==> src/rtl/pipe_ctrl_pkg.sv <==
// pipe_ctrl_pkg: shared state encodings, hazard priorities and control-word decode for the hazard controller
package pipe_ctrl_pkg;
    localparam logic [1:0] RUN      = 2'd0;
    localparam logic [1:0] MEM_WAIT = 2'd1;
    localparam logic [1:0] ERR      = 2'd2;
    localparam int DEF_MEM_TIMEOUT = 64;
    localparam int DEF_CNT_W       = 16;
    // Ordered lowest to highest priority so a larger value always wins.
    typedef enum logic [2:0] {HZ_NONE, HZ_LU, HZ_BR, HZ_MEM, HZ_ERR} hazard_t;
    typedef struct packed {
        logic pc_sel;
        logic if_keep;
        logic id_keep;
        logic ex_keep;
        logic mem_keep;
        logic id_nop;
        logic ex_nop;
        logic mem_nop;
        logic wb_nop;
    } ctrl_t;
    function automatic ctrl_t hazard_ctrl(input hazard_t h);
        return ctrl_t'(h >= HZ_MEM ? 9'b0_1111_0001 :
                       h == HZ_BR  ? 9'b1_0000_1110 :
                       h == HZ_LU  ? 9'b0_1100_0100 : 9'b0);
    endfunction
endpackage

==> src/rtl/load_use_detect.sv <==
// load_use_detect: flags an ID instruction that reads the destination of a load still in EX
module load_use_detect (
    input  logic [4:0] id_rs1,
    input  logic [4:0] id_rs2,
    input  logic       id_use_rs1,
    input  logic       id_use_rs2,
    input  logic [4:0] ex_wreg,
    input  logic       ex_regwrite,
    input  logic       ex_is_load,
    output logic       lu
);
    assign lu = ex_is_load & ex_regwrite & (ex_wreg != 5'd0) &
                ((id_use_rs1 & (id_rs1 == ex_wreg)) | (id_use_rs2 & (id_rs2 == ex_wreg)));
endmodule

==> src/rtl/pipe_hazard_ctrl.sv <==
// pipe_hazard_ctrl: stall/flush controller with memory-wait FSM, timeout and saturating perf counters
module sat_counter #(
    parameter int W = 16
) (
    input  logic         clk,
    input  logic         rst,
    input  logic         inc,
    output logic [W-1:0] cnt
);
    always_ff @(posedge clk or negedge rst)
        if (!rst) cnt <= '0;
        else if (inc && !(&cnt)) cnt <= cnt + 1'b1;
endmodule

module pipe_hazard_ctrl
    import pipe_ctrl_pkg::*;
#(
    parameter int MEM_TIMEOUT = DEF_MEM_TIMEOUT,
    parameter int CNT_W       = DEF_CNT_W
) (
    input  logic             clk,
    input  logic             rst,
    input  logic [4:0]       id_rs1,
    input  logic [4:0]       id_rs2,
    input  logic             id_use_rs1,
    input  logic             id_use_rs2,
    input  logic [4:0]       ex_wreg,
    input  logic             ex_regwrite,
    input  logic             ex_is_load,
    input  logic             br_taken,
    input  logic             dmem_req,
    input  logic             dmem_ack,
    output logic             pc_sel,
    output logic             if_keep,
    output logic             id_keep,
    output logic             ex_keep,
    output logic             mem_keep,
    output logic             id_nop,
    output logic             ex_nop,
    output logic             mem_nop,
    output logic             wb_nop,
    output logic             mem_err,
    output logic [1:0]       state,
    output logic [CNT_W-1:0] lu_cnt,
    output logic [CNT_W-1:0] flush_cnt,
    output logic [CNT_W-1:0] memwait_cnt
);
    localparam int WW = $clog2(MEM_TIMEOUT + 1);
    logic          lu;
    logic          mem_stall;
    hazard_t       hz;
    ctrl_t         ctl;
    logic [1:0]    state_nxt;
    logic [WW-1:0] wcnt;
    logic [WW-1:0] wcnt_inc;
    load_use_detect u_lud (
        .id_rs1     (id_rs1),
        .id_rs2     (id_rs2),
        .id_use_rs1 (id_use_rs1),
        .id_use_rs2 (id_use_rs2),
        .ex_wreg    (ex_wreg),
        .ex_regwrite(ex_regwrite),
        .ex_is_load (ex_is_load),
        .lu         (lu)
    );
    assign mem_stall = dmem_req & ~dmem_ack;
    assign hz = state == ERR ? HZ_ERR :
                mem_stall    ? HZ_MEM :
                br_taken     ? HZ_BR  :
                lu           ? HZ_LU  : HZ_NONE;
    // Pipeline controls are held inactive while reset is asserted.
    assign ctl = rst ? hazard_ctrl(hz) : ctrl_t'(9'b0);
    assign {pc_sel, if_keep, id_keep, ex_keep, mem_keep, id_nop, ex_nop, mem_nop, wb_nop} = ctl;
    assign mem_err = state == ERR;
    assign wcnt_inc = wcnt + 1'b1;
    assign state_nxt = state == ERR ? ERR :
                       mem_stall    ? (wcnt_inc == WW'(MEM_TIMEOUT) ? ERR : MEM_WAIT) : RUN;
    always_ff @(posedge clk or negedge rst)
        if (!rst) begin
            state <= RUN;
            wcnt  <= '0;
        end else begin
            state <= state_nxt;
            wcnt  <= state_nxt == MEM_WAIT ? wcnt_inc : '0;
        end
    sat_counter #(.W(CNT_W)) u_lu_cnt (.clk(clk), .rst(rst), .inc(hz == HZ_LU), .cnt(lu_cnt));
    sat_counter #(.W(CNT_W)) u_flush_cnt (.clk(clk), .rst(rst), .inc(hz == HZ_BR), .cnt(flush_cnt));
    sat_counter #(.W(CNT_W)) u_memwait_cnt (.clk(clk), .rst(rst), .inc(hz == HZ_MEM), .cnt(memwait_cnt));
endmodule

==> config.mk <==
export PLATFORM = asap7
export DESIGN_NAME = pipe_hazard_ctrl
export DESIGN_NICKNAME = d
export VERILOG_FILES = /design/src/rtl/pipe_ctrl_pkg.sv /design/src/rtl/load_use_detect.sv /design/src/rtl/pipe_hazard_ctrl.sv
export SDC_FILE = /design/constraint.sdc
export NUM_CORES = 1
export LEC_CHECK = 0
export CAP_MARGIN = 20
export CELL_PAD_IN_SITES_DETAIL_PLACEMENT = 1
export CELL_PAD_IN_SITES_GLOBAL_PLACEMENT = 1
export CORE_MARGIN = 3
export CORE_UTILIZATION = 45
export CORNER = BC
export DETAILED_ROUTE_END_ITERATION = 10
export DONT_BUFFER_PORTS = 1
export GPL_TIMING_DRIVEN = 0
export PLACE_DENSITY = 0.75
export RECOVER_POWER = 100
export REMOVE_ABC_BUFFERS = 1
export SYNTH_ARGS = -nofsm -noshare
export SYNTH_HDL_FRONTEND = slang
export SYNTH_SLANG_ARGS = --single-unit
==> constraint.sdc <==
# times in ps, capacitances in fF
create_clock -name clk -period 240 [get_ports clk]
set_input_delay 24 -clock clk [delete_from_list [all_inputs] [get_ports clk]]
set_output_delay 24 -clock clk [all_outputs]
set_load 0.5 [all_outputs]
== Yosys cells after proc, flatten, opt, wreduce, memory -nomap -nowiden ==
Cells that the tools add are included.

* Word-level logic and storage cells: 48
* Bits of input ports: 24
* Bits in writable memories: 0
* ROM bits: 0
* Bits in registers: 57
* Latch bits: 0
* Output and inout bits: 60
* Memories: 0

* $mul: 0
* Reductions and logical operators: 10
* $add $sub $neg: 4
* Bitwise logic cells: 8
* Shifts and indexed selects: 0
* Multiplexer cells: 12
* Order comparisons: 1
* Div/mod/pow operators: 0
* Eq/ne operators: 8

{| class="wikitable"
|+ Operators by type and width
! cell !! number
|-
| adder 16 x 1 -> 16 bit, second input constant || 3
|-
| AND reduction 16 bit || 3
|-
| two-way mux 9 bit || 3
|-
| equality test 5 bit || 2
|-
| two-way mux 2 bit || 5
|-
| two-way mux 8 bit || 1
|-
| adder 7 x 1 -> 7 bit, second input constant || 1
|-
| equality test 7 bit, second input constant || 1
|-
| two-way mux 7 bit || 1
|-
| bitwise AND 1 bit || 6
|-
| equality test 3 x 2 -> 1 bit, second input constant || 2
|-
| nonzero test 5 bit || 1
|-
| equality test 3 x 1 -> 1 bit, second input constant || 1
|-
| >= comparator 3 x 2 -> 1 bit, second input constant || 1
|-
| logical AND 1 bit || 3
|-
| logical NOT 1 bit || 3
|-
| two-way mux 3 bit || 1
|-
| equality test 2 x 1 -> 1 bit, second input constant || 1
|-
| equality test 2 bit, second input constant || 1
|-
| two-way mux 1 bit || 1
|-
| NOT 1 bit || 1
|-
| OR 1 bit || 1
|}

== Logic depth before layout (Yosys ltp) ==
Gate-level depths: netlist of run 1.

* Word-level depth: 13
* Depth in mapped cells: 8
* Depth with buffers taken out: 6

== Cells and area by module ==
Synthesis of run 1 repeated with hierarchy kept, for this count alone.

* Cells, all modules: 318
* Area total of the unflattened synthesis: 47.195 um2

{| class="wikitable"
|+ Modules (own cells, without submodules)
! module !! instances !! sequential area each (um2) !! area an instance (um2) !! cells an instance
|-
| sat_counter || 3 || 6.065 || 12.495 || 83
|-
| pipe_hazard_ctrl || 1 || 3.412 || 7.305 || 52
|-
| load_use_detect || 1 || 0.000 || 2.406 || 17
|}

== Worst setup path before layout of run 1 ==
No wires, ideal clock.

* Path kind: reg-to-reg
* Start: register u_flush_cnt.cnt[1]
* End: register u_flush_cnt.cnt[3]
* Period minus slack after synthesis: 232.9 ps
* Required time: 225.3 ps
* Path slack: 7.1 ps
* Buffers on the path: 1
* Library setup time: 14.7 ps
* Arrival time: 218.2 ps
* Cell stages (with the launch flop): 8
* Cell sequence: DFFASRHQNx1 -> OR4x1 -> OR4x1 -> OAI21x1 -> BUFx2 -> OR3x1 -> OR2x2 -> XNOR2x2

* Word-level cells in the longest chain between the ends: 3
* Elaborated cells on any way between the ends: 4
* Those cells by class: add/sub (1); reduce/logical (3)

{| class="wikitable"
|+ RTL lines
! what !! line !! source
|-
| start, declared || pipe_hazard_ctrl.sv:8 || <nowiki>output logic [W-1:0] cnt</nowiki>
|-
| start signal, assigned || pipe_hazard_ctrl.sv:12 || <nowiki>else if (inc && !(&cnt)) cnt <= cnt + 1'b1;</nowiki>
|-
| parallel branches: the longest is 3 deep, another holds adder 16 x 1 -> 16 bit || n/a ||
|}

Parallel ways; which one is timed is not known.
A chain may end at the register's enable or synchronous reset.

== Worst setup path in the final report of run 1 ==
* Start: register u_memwait_cnt.cnt[8]
* End: register u_memwait_cnt.cnt[3]

* Word-level cells in the longest chain between the ends: 3

{| class="wikitable"
|+ RTL lines
! what !! line
|-
| start, declared || pipe_hazard_ctrl.sv:8
|-
| start signal, assigned || pipe_hazard_ctrl.sv:12
|-
| AND reduction 16 bit || pipe_hazard_ctrl.sv:12
|-
| logical NOT 1 bit || pipe_hazard_ctrl.sv:12
|-
| logical AND 1 bit || pipe_hazard_ctrl.sv:12
|}

No other way between the ends.

==> impl_metrics.env, run 1 <==
export IMPL_status="completed"
export IMPL_max_slew_worst_pin_slew_ps=190
export IMPL_routed_wl_mm=1.01
export IMPL_drc=0
export IMPL_grt_pass1_vias=2768
export IMPL_io_pins=84
export IMPL_maxCapViolations=0
export IMPL_synth_area_leaders="DFFASRHQNx1 49%, XNOR2x2 14%, INVx1 5.6%"
export IMPL_seq_area_frac_synth=0.487
export IMPL_min_path_type="input pin to flop"
export IMPL_ys_flop_type="DFFASRHQNx1"
export IMPL_clk_latency_ps=44
export IMPL_core_area_sq_um=93.4
export IMPL_synth_seq_cells=57
export IMPL_cts_resized=0
export IMPL_wl_per_cell_um=2.27
export IMPL_final_area_sq_um=51.2
export IMPL_regArea_sq_um=21.6
export IMPL_clk_pin_slew_ps=22
export IMPL_final_cells=446
export IMPL_worst_setup_path_end_kind="flop"
export IMPL_dr_pass1_iters=4
export IMPL_fillers=661
export IMPL_dieHeight_um=15.9
export IMPL_cts_tree="done"
export IMPL_cts_buffers=9
export IMPL_antenna_cells=0
export IMPL_initialDrtViolationCount=39
export IMPL_setup_viol=0
export IMPL_cts_sinks=57
export IMPL_clock_skew_ps=3.62
export IMPL_yosys_warnings=1
export IMPL_drive_gt1_frac=0.298
export IMPL_worstPathRequired_ps=272
export IMPL_die_width_um=15.9
export IMPL_power_leakage_nw=26.8
export IMPL_cts_root_buf="BUFx2"
export IMPL_synth_top_area_share=0.487
export IMPL_dpl_hpwl_um=777
export IMPL_cellPowerDensity_nw_per_um2=17000
export IMPL_mappedNetlistArea_sq_um=44.4
export IMPL_initial_utilization=0.476
export IMPL_cts_buffer_depth=2
export IMPL_grt_max_degree=58
export IMPL_maxSlewViolCount=0
export IMPL_ys_types=30
export IMPL_finalCritPeriodShare=0.971
export IMPL_arrival_ps=265
export IMPL_placed_cell_area_sq_um=48.0
export IMPL_rows=35
export IMPL_place_congestion=0.525
export IMPL_vias=2871
export IMPL_grt_overflow=0
export IMPL_finalHoldViolations=0
export IMPL_io_buffers=0
export IMPL_peakVddDrop_mv=5.73
export IMPL_dieArea_sq_um=254
export IMPL_clock_fmax_mhz=4290
export IMPL_synth_area_per_cell_sq_um=0.151
export IMPL_post_synth_top_area_cell="DFFASRHQNx1"
export IMPL_holdWs_ps=6.40
export IMPL_vias_per_cell=6.44
export IMPL_num_nets_final=396
export IMPL_area_delta_synth_final_pct=15.2
export IMPL_worstSetupPathType="flop to flop"
export IMPL_synthArstFlopShare=1.00
export IMPL_netlist_top_cells_count="57 x DFFASRHQNx1, 57 x INVx1, 38 x XNOR2x2"
export IMPL_crit_fanout=5
export IMPL_htreeDepth=3
export IMPL_grt_pass1_wl_mm=1.48
export IMPL_power_uw=871
export IMPL_ant_nets=0
export IMPL_gr_usage_all_layers=0.0473
export IMPL_dp_cells=411
export IMPL_start_kind="flop"
export IMPL_max_slew_margin=0.407
export IMPL_fin_util=0.548
export IMPL_postSynthCellCount=294
export IMPL_fin_crit_ps=233
export IMPL_multi_input_area_sq_um=19.4
[critical path: stages, from the launching register on]
cell and delay, ps:
DFFASRHQNx1 57, OR4x1 34, OR5x1 37, OAI21x1 18, BUFx3 18, OR3x1 18
OR2x2 17, XNOR2x2 20
[state kept, by name (all words and copies together) (netlist names)]
register	cells
state	2
u_memwait_cnt.cnt	16
wcnt	7
u_flush_cnt.cnt	16
u_lu_cnt.cnt	16
[placed cells by master (no fill, tap or decap), types with 4 or more instances in the layout]
cell	instances
TIEHIx1	57
XNOR2x2	38
DFFASRHQNx1	57
OAI21x1	10
AOI21x1	6
BUFx3	5
OR5x1	6
INVx1	57
AND3x1	12
NAND2x1	8
OR4x1	13
OA211x2	4
BUFx2	24
AND4x1	4
NOR2x1	9
OR3x1	16
OR2x2	9
AND2x2	17
AO21x1	4
[kinds of logic after synthesis]
family,share of synthesized area
buf+inv,0.0781
flops,0.487
other cells,0.000985
compound gates,0.0726
xor+xnor,0.153
simple gates,0.209
[where the power goes]
group | switching (mW) | internal [mW]
sequential | 0.0406 | 0.337
combinational | 0.0996 | 0.115
clock | 0.129 | 0.150
[final timing paths]
path | end | from | slack [ps] | cells after the start
max | u_memwait_cnt.cnt[3]$_DFFE_PN0P_ | u_memwait_cnt.cnt[8]$_DFFE_PN0P_ | 7 | 7
min | u_flush_cnt.cnt[15]$_DFFE_PN0P_ | br_taken | 6 | 4
max reg2reg | u_memwait_cnt.cnt[3]$_DFFE_PN0P_ | u_memwait_cnt.cnt[8]$_DFFE_PN0P_ | 7 | 7
min reg2reg | u_flush_cnt.cnt[15]$_DFFE_PN0P_ | u_flush_cnt.cnt[15]$_DFFE_PN0P_ | 40 | 1
max in group asynchronous | wcnt[4]$_DFF_PN0_ | rst | 185 | 1
min in group asynchronous | u_lu_cnt.cnt[10]$_DFFE_PN0P_ | rst | 14 | 1
[per-layer routing]
metal  global-route usage  vias up  routed length, um
M7                      0        -                  0
M6                      0        0                  0
M5                 0.0338        0                108
M4                 0.0252       72                108
M3                 0.0927      156                465
M2                 0.0812     1608                327
M1                      -     1035                  -
[cell type report]
| class | count | area share |
|---|---|---|
| tap | 70 | 0.0399 |
| timing repair buffer | 19 | 0.0285 |
| inverter | 58 | 0.0499 |
| multi-input combinational | 170 | 0.379 |
| clock buffer | 14 | 0.0302 |
| sequential | 57 | 0.422 |
| clock inverter | 1 | 0.00142 |
| tie | 57 | 0.0487 |
[per-stage QoR]
step / worst slack [ps] / TNS, ps
after floorplan: 2.35 / 0
after global placement: -13.2 / -106
after detailed placement: -14.7 / -128
after CTS: 0.606 / 0
after global routing: -0.290 / -0.290
final: 6.98 / 0
[timing repair]
item,CTS,global route
endpoints found under the hold margin,60,0
hold buffers,3,0
setup buffers,13,3
cloned,0,1
endpoints found under the setup margin,22,11
pin swaps,3,2
No activity file was read; power rests on OpenSTA's default activity.
==> inputs of run 2 (changes only) <==
CORE_UTILIZATION = 40   (was 45)
PLACE_DENSITY = 0.68   (was 0.75)
==> run 2 against run 1 <==
Power grew 5.0%; fmax fell by 0.68%; final cell count grew 1.8%; utilization shrank 6.7 points; worst hold slack got worse by 0.78 ps; register-to-register slack lost 2 ps; highest routed layer unchanged.
==> impl_metrics.env, run 2 (synthesis results as in run 1) <==
export IMPL_worstPathRequired_ps=273
export IMPL_wl_per_cell_um=2.28
export IMPL_min_path_type="input pin to flop"
export IMPL_maxCapViolations=0
export IMPL_rsz0062_at_grt="false"
export IMPL_core_area_sq_um=107
export IMPL_sw_frac_of_total=0.304
export IMPL_routed_wl_mm=1.03
export IMPL_antenna_cells=0
export IMPL_critPathSlowestCell="DFFASRHQNx1"
export IMPL_htreeDepth=3
export IMPL_gr_usage_all_layers=0.0450
export IMPL_finalSetupTns_ps=0
export IMPL_cts_sinks=57
export IMPL_finalCritPeriodShare=0.978
export IMPL_fin_crit_ps=235
export IMPL_status="completed"
export IMPL_final_cells=454
export IMPL_setup_viol=0
export IMPL_cellPowerDensity_nw_per_um2=17700
export IMPL_maxSlewViolCount=0
export IMPL_cts_buffer_depth=2
export IMPL_clock_skew_ps=3.81
export IMPL_comb_power_share=0.241
export IMPL_clkPwrFrac=0.342
export IMPL_max_slew_worst_pin_slew_ps=207
export IMPL_dpl_hpwl_um=791
export IMPL_area_delta_synth_final_pct=16.4
export IMPL_intPower_uw=636
export IMPL_final_common_cell="INVx1"
export IMPL_dieArea_sq_um=273
export IMPL_fin_ws_ps=5.38
export IMPL_seqPwrFrac=0.417
export IMPL_fin_util=0.481
export IMPL_dp_slack_ps=-14.3
export IMPL_dr_pass1_iters=3
export IMPL_start_kind="flop"
export IMPL_clk_latency_ps=45
export IMPL_grt_pass1_wl_mm=1.57
export IMPL_cts_tree="done"
export IMPL_layout_common_cells="58 x INVx1, 57 x DFFASRHQNx1, 57 x TIEHIx1"
export IMPL_finalHoldViolations=0
export IMPL_grt_pass1_vias=2763
export IMPL_grt_max_degree=58
export IMPL_clock_fmax_mhz=4260
export IMPL_max_slew_margin=0.352
export IMPL_vias=2861
export IMPL_initial_utilization=0.413
export IMPL_arrival_ps=268
export IMPL_worst_setup_path_end_kind="flop"
export IMPL_cpPeakStageDelay_ps=49
export IMPL_clk_pin_slew_ps=22
export IMPL_reg_largest_list="u_flush_cnt.cnt x16, u_lu_cnt.cnt x16, u_memwait_cnt.cnt x16"
export IMPL_dp_cells=417
export IMPL_fillers=688
export IMPL_place_congestion=0.505
export IMPL_power_leakage_nw=27.1
export IMPL_cts_buffers=9
export IMPL_critical_path_cell_chain="OR4x1, OR5x1, OA21x2, OA211x2, AND3x1, XNOR2x2"
export IMPL_grt_overflow=0
export IMPL_crit_fanout=7
export IMPL_drive_gt1_frac=0.299
export IMPL_die_width_um=16.5
export IMPL_worstSetupPathType="flop to flop"
export IMPL_dieHeight_um=16.5
export IMPL_power_switching_uw=278
export IMPL_io_buffers=0
export IMPL_drc=0
export IMPL_cts_root_buf="BUFx2"
export IMPL_peakVddDrop_mv=8.31
export IMPL_io_pins=84
export IMPL_num_nets_final=397
export IMPL_vias_per_cell=6.30
export IMPL_rows=38
export IMPL_initialDrtViolationCount=41
export IMPL_ant_nets=0
[run 2: changes by cell type in the layout (fill, tap and decap cells not counted), sizes merged]
cell,delta
BUF,+1
INV,+1
[run 2: worst max-delay path: cells and delay by family (launching register included)]
family | cells | cell delay [ps]
and+or+nand+nor | 3 | 96
AOI/OAI and AO/OA | 2 | 56
DFF | 1 | 49
xor gates and xnor gates | 1 | 22
[run 2: final cells by class]
class                   count  area [sq um]  area share
clock inverters             2         0.175     0.00339
repair buffers             20          1.62      0.0313
tie cells                  57          2.49      0.0482
inverters                  58          2.54      0.0491
multi-input cells         170          19.3       0.374
flip-flops and latches     57          21.6       0.418
well taps                  76          2.22      0.0429
clock buffers              14          1.71      0.0330
[run 2: layer usage]
metal	vias to the layer above	GRT usage	routed length (um)
M7	-	0	0
M6	0	0	0
M5	0	0.0320	108
M4	69	0.0276	114
M3	145	0.0850	482
M2	1609	0.0781	329
M1	1038	-	-
[run 2: per-stage QoR]
step	cell area, sq um	power (mW)	hold slack [ps]
2_1_floorplan	45.9	0.547	7.10
3_3_place_gp	48.2	0.570	13.4
3_5_place_dp	48.2	0.575	15.9
4_1_cts	51.2	0.898	3.32
5_1_grt	51.7	0.953	2.97
6_report	51.7	0.915	5.62
[run 2: power groups by stage]
stage | Clock, mW | Combinational [mW] | Sequential, mW
3_5_place_dp | 0 | 0.178 | 0.397
4_1_cts | 0.317 | 0.194 | 0.387
2_1_floorplan | 0 | 0.158 | 0.389
3_3_place_gp | 0 | 0.174 | 0.396
6_report | 0.313 | 0.220 | 0.382
5_1_grt | 0.330 | 0.237 | 0.386
[run 2: path summary, 6_finish.rpt]
path / startpoint / endpoint / slack (ps) / cells past startpoint
worst max-delay path: u_lu_cnt.cnt[1]$_DFFE_PN0P_ / u_lu_cnt.cnt[5]$_DFFE_PN0P_ / 5 / 6
worst min-delay path: dmem_req / u_lu_cnt.cnt[15]$_DFFE_PN0P_ / 6 / 3
worst max register to register: u_lu_cnt.cnt[1]$_DFFE_PN0P_ / u_lu_cnt.cnt[5]$_DFFE_PN0P_ / 5 / 6
worst min register to register: u_flush_cnt.cnt[15]$_DFFE_PN0P_ / u_flush_cnt.cnt[15]$_DFFE_PN0P_ / 40 / 1
max in group asynchronous: rst / state[1]$_DFF_PN0_ / 178 / 1
min in group asynchronous: rst / u_flush_cnt.cnt[2]$_DFFE_PN0P_ / 10 / 1
[run 2: repair_timing]
item / in CTS / in global routing
hold buffers: 3 / 0
gates resized for setup: 0 / 0
pin swaps: 5 / 3
setup buffers: 9 / 8
hold endpoints to repair: 59 / 0
endpoints found under the setup margin: 23 / 11
gates cloned: 1 / 0
==> inputs of run 3 (changes only) <==
CELL_PAD_IN_SITES_DETAIL_PLACEMENT = default   (was 1)
CELL_PAD_IN_SITES_GLOBAL_PLACEMENT = default   (was 1)
PLACE_DENSITY = 0.57   (was 0.68)
==> run 3 against run 2 <==
Combinational power down 7%; fmax hardly changed; clock skew grew 0.69 ps; critical path type unchanged; worst hold slack got worse by 1.0 ps; sequential power is essentially flat; utilization decreased by 0.35 points; power down 6.2%; clock-buffer cell count decreased by 1; non-clock buffer count shrank 2; critical path depth is 1 lower; final area down 0.73%; routed wire length fell by 7.5%.
==> impl_metrics.env, run 3 (synthesis results as in run 1) <==
export IMPL_cts_sinks=57
export IMPL_grt_pass1_wl_mm=1.45
export IMPL_setup_viol=0
export IMPL_io_buffers=0
export IMPL_final_cells=452
export IMPL_drive_gt1_frac=0.298
export IMPL_cellPowerDensity_nw_per_um2=16700
export IMPL_fin_crit_ps=235
export IMPL_power_leakage_nw=26.8
export IMPL_max_slew_margin=0.384
export IMPL_rsz0062_at_grt="false"
export IMPL_final_area_sq_um=51.3
export IMPL_vias=2794
export IMPL_die_width_um=16.5
export IMPL_gr_usage_all_layers=0.0417
export IMPL_dieArea_sq_um=273
export IMPL_cts_tree="done"
export IMPL_critical_path_cell_chain="OR4x1, OR5x1, OR5x1, OR3x1, XNOR2x2"
export IMPL_reg_largest_list="u_flush_cnt.cnt x16, u_lu_cnt.cnt x16, u_memwait_cnt.cnt x16"
export IMPL_dieHeight_um=16.5
export IMPL_clock_skew_ps=4.50
export IMPL_dp_cells=417
export IMPL_finalSetupTns_ps=0
export IMPL_drc=0
export IMPL_ant_nets=0
export IMPL_rows=38
export IMPL_worstPathRequired_ps=271
export IMPL_grt_max_degree=58
export IMPL_place_congestion=0.525
export IMPL_initial_utilization=0.413
export IMPL_dp_slack_ps=-12.9
export IMPL_num_nets_final=395
export IMPL_cpPeakStageDelay_ps=54
export IMPL_arrival_ps=266
export IMPL_min_path_type="input pin to flop"
export IMPL_start_kind="flop"
export IMPL_antenna_cells=0
export IMPL_fin_ws_ps=5.35
export IMPL_maxSlewViolCount=0
export IMPL_clk_pin_slew_ps=24
export IMPL_peakVddDrop_mv=8.15
export IMPL_vias_per_cell=6.18
export IMPL_io_pins=84
export IMPL_grt_pass1_vias=2646
export IMPL_status="completed"
export IMPL_area_delta_synth_final_pct=15.5
export IMPL_fin_util=0.477
export IMPL_grt_overflow=0
export IMPL_crit_fanout=5
export IMPL_cts_buffer_depth=2
export IMPL_finalHoldViolations=0
export IMPL_critPathSlowestCell="DFFASRHQNx1"
export IMPL_dr_pass1_iters=4
export IMPL_holdWs_ps=4.60
export IMPL_dpl_hpwl_um=735
export IMPL_cp_common_cell="OR5x1"
export IMPL_maxCapViolations=0
export IMPL_cts_buffers=9
export IMPL_finalCritPeriodShare=0.978
export IMPL_cts_root_buf="BUFx2"
export IMPL_max_slew_worst_pin_slew_ps=197
export IMPL_htreeDepth=3
export IMPL_clock_fmax_mhz=4260
export IMPL_initialDrtViolationCount=45
export IMPL_worstSetupPathType="flop to flop"
export IMPL_layout_common_cells="57 x INVx1, 57 x DFFASRHQNx1, 57 x TIEHIx1"
export IMPL_routed_wl_um=956
export IMPL_worst_setup_path_end_kind="flop"
export IMPL_wl_per_cell_um=2.12
export IMPL_clk_latency_ps=46
export IMPL_placed_cell_area_sq_um=48.2
export IMPL_core_area_sq_um=107
export IMPL_power_uw=858
[run 3: cell count changes in the layout (fill, tap and decap cells not counted), sizes merged]
cell | before | now
BUF | 34 | 31
INV | 60 | 61
[run 3: repair_timing]
action	4_1_cts	5_1_grt
endpoints found under the setup margin	19	10
gates resized for setup	0	0
hold buffers	3	0
endpoints found under the hold margin	59	0
gates cloned	1	0
setup buffers	10	5
pin swaps	3	5
[run 3: where the power goes]
group	internal [mW]	total [mW]	switching [mW]
Combinational	0.111	0.204	0.0933
Clock	0.137	0.274	0.137
Sequential	0.337	0.379	0.0428
[run 3: routing by layer]
metal / vias to the layer above / track usage / wire (um)
M7: - / 0 / 0
M6: 0 / 0 / 0
M5: 2 / 0.0300 / 94
M4: 68 / 0.0253 / 104
M3: 148 / 0.0762 / 431
M2: 1543 / 0.0756 / 325
M1: 1033 / - / -
[run 3: path summary, 6_finish.rpt]
kind                                                  start                                end  slack (ps)  depth (start not counted)
setup / recovery           u_memwait_cnt.cnt[0]$_DFFE_PN0P_  u_memwait_cnt.cnt[13]$_DFFE_PN0P_           5                          5
hold / removal                                     dmem_req       u_lu_cnt.cnt[15]$_DFFE_PN0P_           5                          3
setup reg to reg           u_memwait_cnt.cnt[0]$_DFFE_PN0P_  u_memwait_cnt.cnt[13]$_DFFE_PN0P_           5                          5
hold reg to reg             u_flush_cnt.cnt[15]$_DFFE_PN0P_    u_flush_cnt.cnt[15]$_DFFE_PN0P_          40                          1
max in group asynchronous                               rst                  wcnt[0]$_DFF_PN0_         186                          1
min in group asynchronous                               rst       u_lu_cnt.cnt[10]$_DFFE_PN0P_          11                          1
[run 3: layout make-up]
cell class              instances  area [sq um]
inverters                      58          2.55
repair buffers                 18          1.49
tie cells                      57          2.49
flip-flops and latches         57          21.6
clock buffers                  13          1.37
fillers                       586          56.2
clock inverters                 3         0.248
well taps                      76          2.22
multi-input cells             170          19.3
[run 3: worst max-delay path: cells and delay by family (launching register included)]
| family | cells | cell delay, ps |
|---|---|---|
| xor gates and xnor gates | 1 | 22 |
| and+or+nand+nor | 4 | 144 |
| DFF | 1 | 54 |
